## src/rtl/seq_pkg.sv

```systemverilog
// Shared definitions for the serial pattern detector: FSM encoding and a
// ceiling-log2 helper used to size the fill counter.
package seq_pkg;

    typedef enum logic {
        ST_FILL  = 1'b0,
        ST_ARMED = 1'b1
    } state_e;

    function automatic int clog2(input int v);
        int r;
        r = 0;
        for (int i = 0; i < 31; i++) begin
            if ((1 << i) < v) r = i + 1;
        end
        return r;
    endfunction

endpackage

```

## src/rtl/sat_counter.sv

```systemverilog
// Saturating up-counter with synchronous reset and soft clear; sticks at all-ones.
module sat_counter #(
    parameter int W = 8
) (
    input  logic         clk,
    input  logic         rst,
    input  logic         clr,
    input  logic         inc,
    output logic [W-1:0] cnt
);

    logic [W-1:0] cnt_q, cnt_d;

    always_comb begin
        cnt_d = cnt_q;
        if (inc && (cnt_q != {W{1'b1}})) cnt_d = cnt_q + 1'b1;
    end

    always_ff @(posedge clk) begin
        if (rst || clr) cnt_q <= '0;
        else            cnt_q <= cnt_d;
    end

    assign cnt = cnt_q;

endmodule

```

## src/rtl/seq_pattern_det.sv

```systemverilog
// Serial PLEN-bit pattern detector on the sampled bit stream, with overlap or
// non-overlap restart, registered match pulse and saturating match count.
module seq_pattern_det
    import seq_pkg::*;
#(
    parameter int             PLEN    = 4,
    parameter logic [PLEN-1:0] PATTERN = 4'b1011,
    parameter bit             OVERLAP = 1'b1,
    parameter int             CW      = 8
) (
    input  logic          clk,
    input  logic          rst,
    input  logic          en,
    input  logic          clr,
    input  logic          din,
    output logic          match,
    output logic          armed,
    output logic [CW-1:0] match_cnt
);

    localparam int            FW        = (clog2(PLEN) < 1) ? 1 : clog2(PLEN);
    localparam logic [FW-1:0] FILL_LAST = FW'(PLEN - 1);

    logic [PLEN-2:0] hist_q, hist_d;
    logic [FW-1:0]   fill_q, fill_d;
    state_e          state_q, state_d;
    logic            match_q, match_d;
    logic            armed_q, armed_d;
    logic [PLEN-1:0] cand;

    always_comb begin
        cand    = {hist_q, din};
        hist_d  = hist_q;
        fill_d  = fill_q;
        state_d = state_q;
        match_d = 1'b0;
        if (en) begin
            hist_d = cand[PLEN-2:0];
            unique case (state_q)
                ST_FILL: begin
                    fill_d = fill_q + 1'b1;
                    if (fill_d == FILL_LAST) state_d = ST_ARMED;
                end
                ST_ARMED: begin
                    if (cand == PATTERN) begin
                        match_d = 1'b1;
                        // Non-overlap: discard the matched bits so PLEN fresh ones are needed
                        if (!OVERLAP) begin
                            state_d = ST_FILL;
                            fill_d  = '0;
                            hist_d  = '0;
                        end
                    end
                end
            endcase
        end
        armed_d = (state_d == ST_ARMED);
    end

    always_ff @(posedge clk) begin
        if (rst || clr) begin
            hist_q  <= '0;
            fill_q  <= '0;
            state_q <= ST_FILL;
            match_q <= 1'b0;
            armed_q <= 1'b0;
        end else begin
            hist_q  <= hist_d;
            fill_q  <= fill_d;
            state_q <= state_d;
            match_q <= match_d;
            armed_q <= armed_d;
        end
    end

    // Counter clears on rst/clr itself, so a completing bit on a clearing edge never counts
    sat_counter #(.W(CW)) u_match_cnt (
        .clk (clk),
        .rst (rst),
        .clr (clr),
        .inc (match_d),
        .cnt (match_cnt)
    );

    assign match = match_q;
    assign armed = armed_q;

endmodule
```

## config.mk

```make
export PLATFORM = ihp-sg13g2
export DESIGN_NAME = seq_pattern_det
export DESIGN_NICKNAME = d
export VERILOG_FILES = /design/src/rtl/seq_pkg.sv /design/src/rtl/sat_counter.sv /design/src/rtl/seq_pattern_det.sv
export SDC_FILE = /design/constraint.sdc
export NUM_CORES = 1
export LEC_CHECK = 0
export BUFFER_PORTS_ARGS = -buffer_cell sg13g2_buf_2
export CORE_AREA = 18 18 81 84
export CTS_BUF_LIST = sg13g2_buf_16
export DETAILED_ROUTE_END_ITERATION = 7
export DIE_AREA = 0 0 99 102
export SLEW_MARGIN = 20
export SYNTH_ARGS = -nofsm -noshare
export SYNTH_HDL_FRONTEND = slang
export SYNTH_SLANG_ARGS = --single-unit
export TNS_END_PERCENT = 10
```

## constraint.sdc

```tcl
create_clock -name clk -period 0.9 [get_ports clk]
set_input_delay 0.135 -clock clk [delete_from_list [all_inputs] [get_ports clk]]
set_output_delay 0.135 -clock clk [all_outputs]
set_load 0.01 [all_outputs]
```

==> results.sh, run 1 <==
export IMPL_die_area_mm2=0.0101
export IMPL_tapcell_inserted=0
export IMPL_coreArea_mm2=0.00401
export IMPL_grt_max_degree=9
export IMPL_start_util_pct=32.8
export IMPL_drc_errors=0
export IMPL_switchingPower_mw=0.267
export IMPL_use_metal2_pct=9.97
export IMPL_clkLatencyLatePin_ps=130
export IMPL_final_setup_viol_count=5
export IMPL_finalWeightedCongestion=0.449
export IMPL_drtPass1Iterations=3
export IMPL_grt_pass1_vias=676
export IMPL_start_kind="flop"
export IMPL_outcome="finished with violations"
export IMPL_worstMarginPinSlew_ps=159
export IMPL_route_detailed_wl_per_inst_um=17.4
export IMPL_fin_ws_ps=-41.0
export IMPL_internal_power_mw=1.74
export IMPL_maxSlewHeadroom_pct=93.7
export IMPL_p_clk_share_pct=52.4
export IMPL_worstReg2RegStart="u_match_cnt.cnt[3]$_SDFFE_PP0P_"
export IMPL_clkSlewWorstSetupHoldPaths_ps=20
export IMPL_swShare_pct=13.3
export IMPL_critical_path_arrival_ps=950
export IMPL_fp_dieW_um=99
export IMPL_vias=634
export IMPL_synth_top_area_share_pct=55.9
export IMPL_synth_seq_cells=15
export IMPL_dp_hpwl_mm=1.77
export IMPL_cts_htree_levels=2
export IMPL_syn_to_final_growth_pct=47.3
export IMPL_end_kind="flop"
export IMPL_synth_avg_cell_area_um2=17.3
export IMPL_grt_util_all_layers_pct=3.59
export IMPL_drive_gt1_share_pct=20.8
export IMPL_grt_util_metal4_pct=0
export IMPL_ys_seq_area_share_pct=55.9
export IMPL_multi_input_area_um2=562
export IMPL_preCtsSetupSlack_ps=-41.4
export IMPL_reg2reg_depth=5
export IMPL_synth_cell_types=23
export IMPL_grt_busiest_layer="Metal2"
export IMPL_diodes=0
export IMPL_min_path_cells=3
export IMPL_fin_hold_ws_ps=189
export IMPL_clkSinkCount=15
export IMPL_final_cell_area_mm2=0.00194
export IMPL_cts_tree="built"
export IMPL_cap_violations=0
export IMPL_cts_hold_buf=0
export IMPL_hold_violations=0
export IMPL_cp_required_ps=910
export IMPL_syn_area_mm2=0.00132
export IMPL_finalMaxSlewViolations=0
export IMPL_grtUsagemetal3_pct=4.91
export IMPL_rsz0062_at_grt="true"
export IMPL_cp_max_fo=8
export IMPL_cts_root_buf="buf_16"
export IMPL_reg2reg_slack_ps=-40
export IMPL_final_common_cell="buf_1"
export IMPL_die_h_um=102
export IMPL_drv_fanout=0
export IMPL_ir_worst_vdd_uv=7880
export IMPL_layout_common_cells="19 x buf_1, 16 x buf_2, 15 x dfrbpq_1, 15 x tiehi, 8 x a21oi_1"
export IMPL_holdPathEnd="hist_q[0]$_SDFFE_PP0P_"
export IMPL_ant_nets=0
export IMPL_fmax_ghz=1.06
export IMPL_comb_power_share_pct=2.0
export IMPL_grt_overflow=0
export IMPL_grt_pass1_wl_mm=3.79
export IMPL_crit_type="flop to flop"
export IMPL_rows=17
export IMPL_hold_path_class="primary input to flop"
export IMPL_synth_cells=76
export IMPL_cts_buffers=5
export IMPL_total_leakage_power_nw=137
export IMPL_period_needed_ps=941
export IMPL_min_from="din"
export IMPL_fin_crit_sh_pct=105
export IMPL_drt_wl_total_mm=2.27
export IMPL_io_buffers=14
export IMPL_violations="setup timing"
export IMPL_dpl_cell_area_mm2=0.00168
export IMPL_routed_via_density=4.88
export IMPL_drtIter0Drc=49
export IMPL_ys_warn_count=1
export IMPL_antenna_found_initial=0
export IMPL_skew_ps=1.18
export IMPL_cts_path_max_buffers=2
export IMPL_n_fill_cell=257
export IMPL_yosys_top_cells_area="dfrbpq_1 56%, a21oi_1 5.5%, nand2_1 4.4%"
export IMPL_final_nets=136
export IMPL_register_area_um2=735
export IMPL_p_seq_share_pct=45.6
export IMPL_io_pins=15
export IMPL_yosysTopAreaCell="dfrbpq_1"
export IMPL_p_per_area_mw_per_mm2=1030
export IMPL_timing_rr_end="u_match_cnt.cnt[5]$_SDFFE_PP0P_"
## synth_stat cells
library cell,instances
tiehi,1
nor2b_1,2
buf_1,1
nand2_1,8
nor3_2,1
a221oi_1,1
nor2_1,6
or2_2,1
xor2_1,1
o21ai_1,1
dfrbpq_1,15
or2_1,2
inv_1,3
xnor2_1,1
nor3_1,5
nand3_1,3
and2_1,3
nand4_1,3
nor4_2,1
nand2b_1,4
and4_1,3
a21oi_1,8
and3_1,2
## metrics by stage
step | std cells | util (%) | setup TNS [ps] | total power [mW]
floorplan | 90 | - | -182 | 0.942
global placement | 122 | 41.8 | -42.7 | 0.957
detailed placement | 122 | 41.8 | -143 | 0.958
CTS | 128 | 47.6 | -148 | 2.02
global route | 130 | 48.3 | -704 | 2.07
finish | 130 | 48.3 | -100 | 2.00
## worst max-delay path by stage
| stage | start | to | slack (ps) | depth (start not counted) |
|---|---|---|---|---|
| after global routing | u_match_cnt.cnt[3]$_SDFFE_PP0P_ | u_match_cnt.cnt[6]$_SDFFE_PP0P_ | -140 | 5 |
| after global placement | en | u_match_cnt.cnt[3]$_SDFFE_PP0P_ | -20 | 6 |
| final | u_match_cnt.cnt[3]$_SDFFE_PP0P_ | u_match_cnt.cnt[5]$_SDFFE_PP0P_ | -40 | 5 |
| after CTS | u_match_cnt.cnt[3]$_SDFFE_PP0P_ | u_match_cnt.cnt[6]$_SDFFE_PP0P_ | -40 | 5 |
| after detailed placement | en | u_match_cnt.cnt[3]$_SDFFE_PP0P_ | -40 | 6 |
| after floorplan | u_match_cnt.cnt[2]$_SDFFE_PP0P_ | u_match_cnt.cnt[5]$_SDFFE_PP0P_ | -70 | 4 |
## area by class of cell
class / count / area share, %
Clock buffer: 5 / 11.7
Clock inverter: 1 / 0.281
Inverter: 3 / 0.843
Multi-Input combinational cell: 56 / 29.0
Sequential cell: 15 / 37.9
Tie cell: 15 / 5.62
Timing Repair Buffer: 35 / 14.6
## registers in the layout (all words and copies together) (netlist names)
| signal | cells |
|---|---|
| armed | 1 |
| match | 1 |
| fill_q | 2 |
| u_match_cnt.cnt | 8 |
| hist_q | 3 |
## power by group through the flow
stage	combinational [mW]	clock, mW	sequential, mW
2_1_floorplan	0.0238	0	0.918
3_3_place_gp	0.0383	0	0.918
3_5_place_dp	0.0390	0	0.919
4_1_cts	0.0391	1.07	0.913
5_1_grt	0.0457	1.11	0.913
6_report	0.0406	1.05	0.913
## logic make-up (layout without fill, tap and decap cells)
group,after synthesis,after routing,share of synthesized area [%]
other,1,15,0.552
buffers and inverters,4,44,1.79
AO/OA/AOI/OAI,10,10,7.31
XOR/XNOR,2,2,2.21
flip-flops,15,15,55.9
AND/OR/NAND/NOR,44,44,32.3
## metal layers
layer,routed length [um],vias up,share of wire [%]
Metal5,0,-,0
Metal3,861,2,38
Metal2,1400,258,62
Metal1,-,374,-
Metal4,6,0,0.26
## worst max-delay path, stage by stage (launching register included)
cell and delay (ps):
dfrbpq_1 170, nand4_1 170, nor4_2 120, buf_2 140
and4_1 170, nor3_1 40
## what timing repair did
action / 4_1_cts / 5_1_grt
gates resized for setup: 0 / 3
endpoints found under the setup margin: 8 / 9
pin swaps: 3 / 3
setup buffers: 0 / 2
Power figures use the tool's default switching activity.
==> run 2: changes to the inputs <==
REMOVE_ABC_BUFFERS = 1   (was not set)
clock period = 1 ns   (was 0.9 ns; I/O delays follow)
==> run 2 against run 1 <==
The run now ends clean. Critical endpoint is now u_match_cnt.cnt[6]$_SDFFE_PP0P_. Sequential power fell by 10%. Largest power group unchanged. Design area is 4.8% lower. First-iteration DRC count down 16%. Via count down 2.8%. Combinational power shrank 17%. Global-route usage barely moved. Count of clock-buffer cells in the layout unchanged. Core utilization decreased by 2.3 points. Final cell count down 8.5%. Die area is the same. Sequential share of layout area up 2.0 points. Routed wire length is 3.8% lower.
==> results.sh, run 2 (synthesized netlist as in run 1, its figures left out) <==
export IMPL_outcome="complete, no violations"
export IMPL_rows=17
export IMPL_finalMaxSlewViolations=0
export IMPL_grt_pass1_wl_mm=3.92
export IMPL_coreArea_mm2=0.00401
export IMPL_vias=616
export IMPL_cp_max_fo=8
export IMPL_clkSlewWorstSetupHoldPaths_ps=20
export IMPL_drt_wl_total_mm=2.18
export IMPL_dp_hpwl_mm=1.73
export IMPL_drive_gt1_share_pct=20.2
export IMPL_fp_dieW_um=99
export IMPL_internal_power_mw=1.56
export IMPL_hold_violations=0
export IMPL_p_per_area_mw_per_mm2=976
export IMPL_cts_tree="built"
export IMPL_clkLatencyLatePin_ps=130
export IMPL_rsz0062_at_grt="true"
export IMPL_worstMarginPinSlew_ps=195
export IMPL_cts_root_buf="buf_16"
export IMPL_final_setup_viol_count=0
export IMPL_p_seq_share_pct=45.6
export IMPL_skew_ps=1.25
export IMPL_io_buffers=14
export IMPL_clkSinkCount=15
export IMPL_route_detailed_wl_per_inst_um=18.3
export IMPL_finalWeightedCongestion=0.458
export IMPL_largest_register_ffs=8
export IMPL_maxSlewHeadroom_pct=92.2
export IMPL_diodes=0
export IMPL_critPathMaxStageDelay_ps=180
export IMPL_cts_hold_buf=0
export IMPL_preCtsSetupSlack_ps=48.8
export IMPL_fin_crit_sh_pct=95.7
export IMPL_dpl_cell_area_mm2=0.00160
export IMPL_switchingPower_mw=0.239
export IMPL_antenna_found_initial=0
export IMPL_drv_fanout=0
export IMPL_final_cell_area_mm2=0.00185
export IMPL_cts_htree_levels=2
export IMPL_period_needed_ps=957
export IMPL_drc_errors=0
export IMPL_drtIter0Drc=41
export IMPL_syn_to_final_growth_pct=40.3
export IMPL_crit_family="simple AND/OR/NAND/NOR gates"
export IMPL_grt_pass1_vias=681
export IMPL_cts_buffers=5
export IMPL_start_util_pct=32.8
export IMPL_die_area_mm2=0.0101
export IMPL_die_h_um=102
export IMPL_cts_path_max_buffers=2
export IMPL_tapcell_inserted=0
export IMPL_critical_path_arrival_ps=960
export IMPL_io_pins=15
export IMPL_worst_path_buf_inv=1
export IMPL_path_cells="nand4_1, nor4_2, buf_2, and4_1, nor3_1"
export IMPL_final_nets=125
export IMPL_fin_ws_ps=42.8
export IMPL_comb_power_share_pct=1.9
export IMPL_fmax_ghz=1.04
export IMPL_end_kind="flop"
export IMPL_start_kind="flop"
export IMPL_cap_violations=0
export IMPL_grt_overflow=0
export IMPL_grt_util_all_layers_pct=3.60
export IMPL_swShare_pct=13.3
export IMPL_ir_worst_vdd_uv=7910
export IMPL_drtPass1Iterations=4
export IMPL_crit_type="flop to flop"
export IMPL_total_leakage_power_nw=143
export IMPL_grt_max_degree=9
export IMPL_routed_via_density=5.18
export IMPL_p_clk_share_pct=52.5
export IMPL_hold_path_class="primary input to flop"
export IMPL_layout_common_cells="15 x tiehi, 15 x buf_2, 14 x dfrbpq_1"
export IMPL_ant_nets=0
export IMPL_cp_slowest_cell="dfrbpq_1"
export IMPL_cp_required_ps=1010
run 2: changes by cell type in the layout (fill, tap and decap cells not counted), sizes merged:
cell  previous run  this run
buf             40        29
run 2: per-layer routing:
metal / vias up / GRT usage, % / part of all wire (%) / wire length (um)
Metal5: - / 0 / 0 / 0
Metal4: 0 / 0 / 0.46 / 10
Metal3: 6 / 5.46 / 43 / 935
Metal2: 260 / 9.31 / 57 / 1230
Metal1: 350 / - / - / -
run 2: power groups by stage:
stage / registers (mW) / logic, mW / clock network, mW
after floorplan: 0.827 / 0.0206 / 0
after global placement: 0.827 / 0.0325 / 0
after detailed placement: 0.827 / 0.0330 / 0
after CTS: 0.822 / 0.0332 / 0.965
after global routing: 0.822 / 0.0389 / 0.996
final: 0.822 / 0.0335 / 0.945
run 2: final timing paths:
kind | start | to | slack, ps | cells past startpoint
worst max-delay path | u_match_cnt.cnt[0]$_SDFFE_PP0P_ | u_match_cnt.cnt[6]$_SDFFE_PP0P_ | 40 | 5
worst min-delay path | din | hist_q[0]$_SDFFE_PP0P_ | 200 | 3
worst max register to register | u_match_cnt.cnt[0]$_SDFFE_PP0P_ | u_match_cnt.cnt[6]$_SDFFE_PP0P_ | 40 | 5
worst min register to register | hist_q[0]$_SDFFE_PP0P_ | hist_q[1]$_SDFFE_PP0P_ | 310 | 2
run 2: area by class of cell:
class / instances / area (um2)
Tie cell: 15 / 109
Clock buffer: 5 / 227
Fill cell: 252 / 2160
Sequential cell: 15 / 737
Multi-Input combinational cell: 56 / 550
Clock inverter: 1 / 5.44
Inverter: 3 / 16.3
Timing Repair Buffer: 24 / 201
run 2: repair_timing:
action	in CTS	in global routing
setup buffers	0	1
setup endpoints to repair	0	6
resized for setup	0	1
run 2: through the flow:
step	std cells	setup TNS [ps]	power (mW)	util [%]	hold WS, ps
4_1_cts	118	0	1.82	45.8	200
5_1_grt	119	-119	1.86	46.0	226
3_3_place_gp	112	0	0.859	40.0	297
3_5_place_dp	112	0	0.860	40.0	309
2_1_floorplan	89	0	0.847	-	256
6_report	119	0	1.80	46.0	203
run 2: tightest hold or removal path, cell delays in order:
cell and delay (ps):
buf_2 60, nand2_1 30, a21oi_1 50
==> run 3: changes to the inputs <==
CELL_PAD_IN_SITES_DETAIL_PLACEMENT = 0   (was not set)
CELL_PAD_IN_SITES_GLOBAL_PLACEMENT = 2   (was not set)
GPL_TIMING_DRIVEN = 0   (was not set)
PLACE_DENSITY_LB_ADDON = 0.1   (was not set)
==> run 3 against run 2 <==
Count of clock-buffer cells in the layout is the same. Sequential power is essentially flat. Combinational power grew 5%. Via count shrank 1.5%. Clock power grew 0.4%. Final cell count shrank 0.84%. Routed wire length shrank 1.4%. Setup slack lost 2.6 ps. Register-to-register slack gained 20 ps. Clock skew is essentially flat. Maximum frequency shrank 0.27%. Critical endpoint is now u_match_cnt.cnt[5]$_SDFFE_PP0P_. Largest power group unchanged.
==> results.sh, run 3 (synthesized netlist as in run 1, its figures left out) <==
export IMPL_outcome="complete, no violations"
export IMPL_dr_max_layer_used="Metal4"
export IMPL_comb_power_share_pct=2.0
export IMPL_n_fill_cell=252
export IMPL_dp_hpwl_mm=1.61
export IMPL_crit_family="simple AND/OR/NAND/NOR gates"
export IMPL_p_clk_share_pct=52.5
export IMPL_period_needed_ps=960
export IMPL_final_nets=124
export IMPL_drv_fanout=0
export IMPL_rows=17
export IMPL_start_kind="primary input"
export IMPL_fin_crit_sh_pct=96.0
export IMPL_wl_metal3_um=919
export IMPL_die_h_um=102
export IMPL_cp_required_ps=1010
export IMPL_path_cells="buf_2, buf_1, nand2b_1, nor4_2, buf_2, and4_1, nor3_1"
export IMPL_switchingPower_mw=0.244
export IMPL_ant_nets=0
export IMPL_worstMarginPinSlew_ps=191
export IMPL_finalWeightedCongestion=0.473
export IMPL_rsz0062_at_grt="true"
export IMPL_routed_via_density=5.14
export IMPL_vias=607
export IMPL_critPathMaxStageDelay_ps=170
export IMPL_diodes=0
export IMPL_grt_overflow=0
export IMPL_hold_violations=0
export IMPL_syn_to_final_growth_pct=40.7
export IMPL_internal_power_mw=1.56
export IMPL_clkLatencyLatePin_ps=130
export IMPL_cts_buffers=5
export IMPL_clkSlewWorstSetupHoldPaths_ps=20
export IMPL_register_area_um2=748
export IMPL_route_detailed_wl_per_inst_um=18.2
export IMPL_grt_pass1_wl_mm=3.43
export IMPL_critical_path_arrival_ps=970
export IMPL_cap_violations=0
export IMPL_multi_input_area_um2=550
export IMPL_fin_util_pct=46.2
export IMPL_clkSinkCount=15
export IMPL_skew_ps=0.918
export IMPL_drtPass1Iterations=4
export IMPL_cp_slowest_cell="and4_1"
export IMPL_drt_wl_total_mm=2.15
export IMPL_routed_wl_metal4_um=17
export IMPL_io_pins=15
export IMPL_coreArea_mm2=0.00401
export IMPL_final_setup_viol_count=0
export IMPL_drc_errors=0
export IMPL_p_per_area_mw_per_mm2=977
export IMPL_fp_dieW_um=99
export IMPL_dpl_cell_area_mm2=0.00156
export IMPL_cts_htree_levels=2
export IMPL_antenna_found_initial=0
export IMPL_worst_path_buf_inv=3
export IMPL_final_common_cell="buf_2"
export IMPL_die_area_mm2=0.0101
export IMPL_ir_worst_vdd_uv=6530
export IMPL_tapcell_inserted=0
export IMPL_drtIter0Drc=25
export IMPL_cts_tree="built"
export IMPL_layout_common_cells="16 x buf_2, 15 x tiehi, 8 x nand2_1, 8 x a21oi_1, 8 x dfrbpq_1"
export IMPL_cts_root_buf="buf_16"
export IMPL_io_buffers=14
export IMPL_preCtsSetupSlack_ps=-193
export IMPL_wl_metal2_mm=1.21
export IMPL_grt_util_all_layers_pct=3.36
export IMPL_finalPower_mw=1.81
export IMPL_largest_register_ffs=8
export IMPL_drive_gt1_share_pct=26.3
export IMPL_setup_tns_ps=0
export IMPL_fin_ws_ps=40.2
export IMPL_start_util_pct=32.8
export IMPL_cts_path_max_buffers=2
export IMPL_grt_max_degree=9
export IMPL_maxSlewHeadroom_pct=92.4
export IMPL_swShare_pct=13.5
export IMPL_finalMaxSlewViolations=0
export IMPL_crit_type="primary input to flop"
export IMPL_cp_max_fo=8
export IMPL_hold_path_class="primary input to flop"
export IMPL_fmax_ghz=1.04
export IMPL_final_cell_area_mm2=0.00185
export IMPL_end_kind="flop"
export IMPL_grt_pass1_vias=615
export IMPL_p_seq_share_pct=45.5
export IMPL_total_leakage_power_nw=143
export IMPL_timing_critical_path_mode_cell="buf_2"
## run 3: cell types whose count changed in the layout (fill, tap and decap cells not counted), sizes merged
cell | previous run | this run
buf | 29 | 28
## run 3: worst min-delay path, delay by kind of cell
kind                   cells  cell delay (ps)
AO/OA/AOI/OAI              1               50
AND/OR/NAND/NOR            1               30
buffers and inverters      1               60
## run 3: worst paths after layout
path	endpoint	slack [ps]	startpoint	cells after the start
max	u_match_cnt.cnt[5]$_SDFFE_PP0P_	40	en	7
min	hist_q[0]$_SDFFE_PP0P_	200	din	3
max reg2reg	u_match_cnt.cnt[5]$_SDFFE_PP0P_	60	u_match_cnt.cnt[0]$_SDFFE_PP0P_	5
min reg2reg	hist_q[2]$_SDFFE_PP0P_	300	hist_q[2]$_SDFFE_PP0P_	2
## run 3: final cells by class
| class | instances | area share, % |
|---|---|---|
| flip-flops and latches | 15 | 40.4 |
| multi-input cells | 56 | 29.7 |
| clock buffers | 5 | 12.3 |
| repair buffers | 23 | 10.6 |
| tie cells | 15 | 5.88 |
| inverters | 3 | 0.882 |
| clock inverters | 1 | 0.294 |
## run 3: per-layer routing
layer,vias to the layer above,global-route usage [%]
Metal2,252,8.32
Metal5,-,0
Metal1,349,-
Metal4,0,0
Metal3,6,5.39
## run 3: power groups by stage
stage / logic [mW] / registers (mW) / clock network (mW)
floorplan: 0.0206 / 0.827 / 0
global placement: 0.0321 / 0.827 / 0
detailed placement: 0.0347 / 0.827 / 0
CTS: 0.0349 / 0.822 / 0.968
global route: 0.0407 / 0.823 / 0.997
finish: 0.0353 / 0.823 / 0.949
## run 3: through the flow
step | std cells | hold WS [ps]
detailed placement | 106 | 299
global route | 118 | 202
CTS | 116 | 197
floorplan | 89 | 256
finish | 118 | 199
global placement | 103 | 295
## run 3: repair_timing
| action | CTS | global route |
|---|---|---|
| pin swaps | 2 | 7 |
| setup buffers | 4 | 2 |
| endpoints found under the setup margin | 4 | 8 |
| resized for setup | 1 | 6 |
| hold buffers | 0 | 0 |
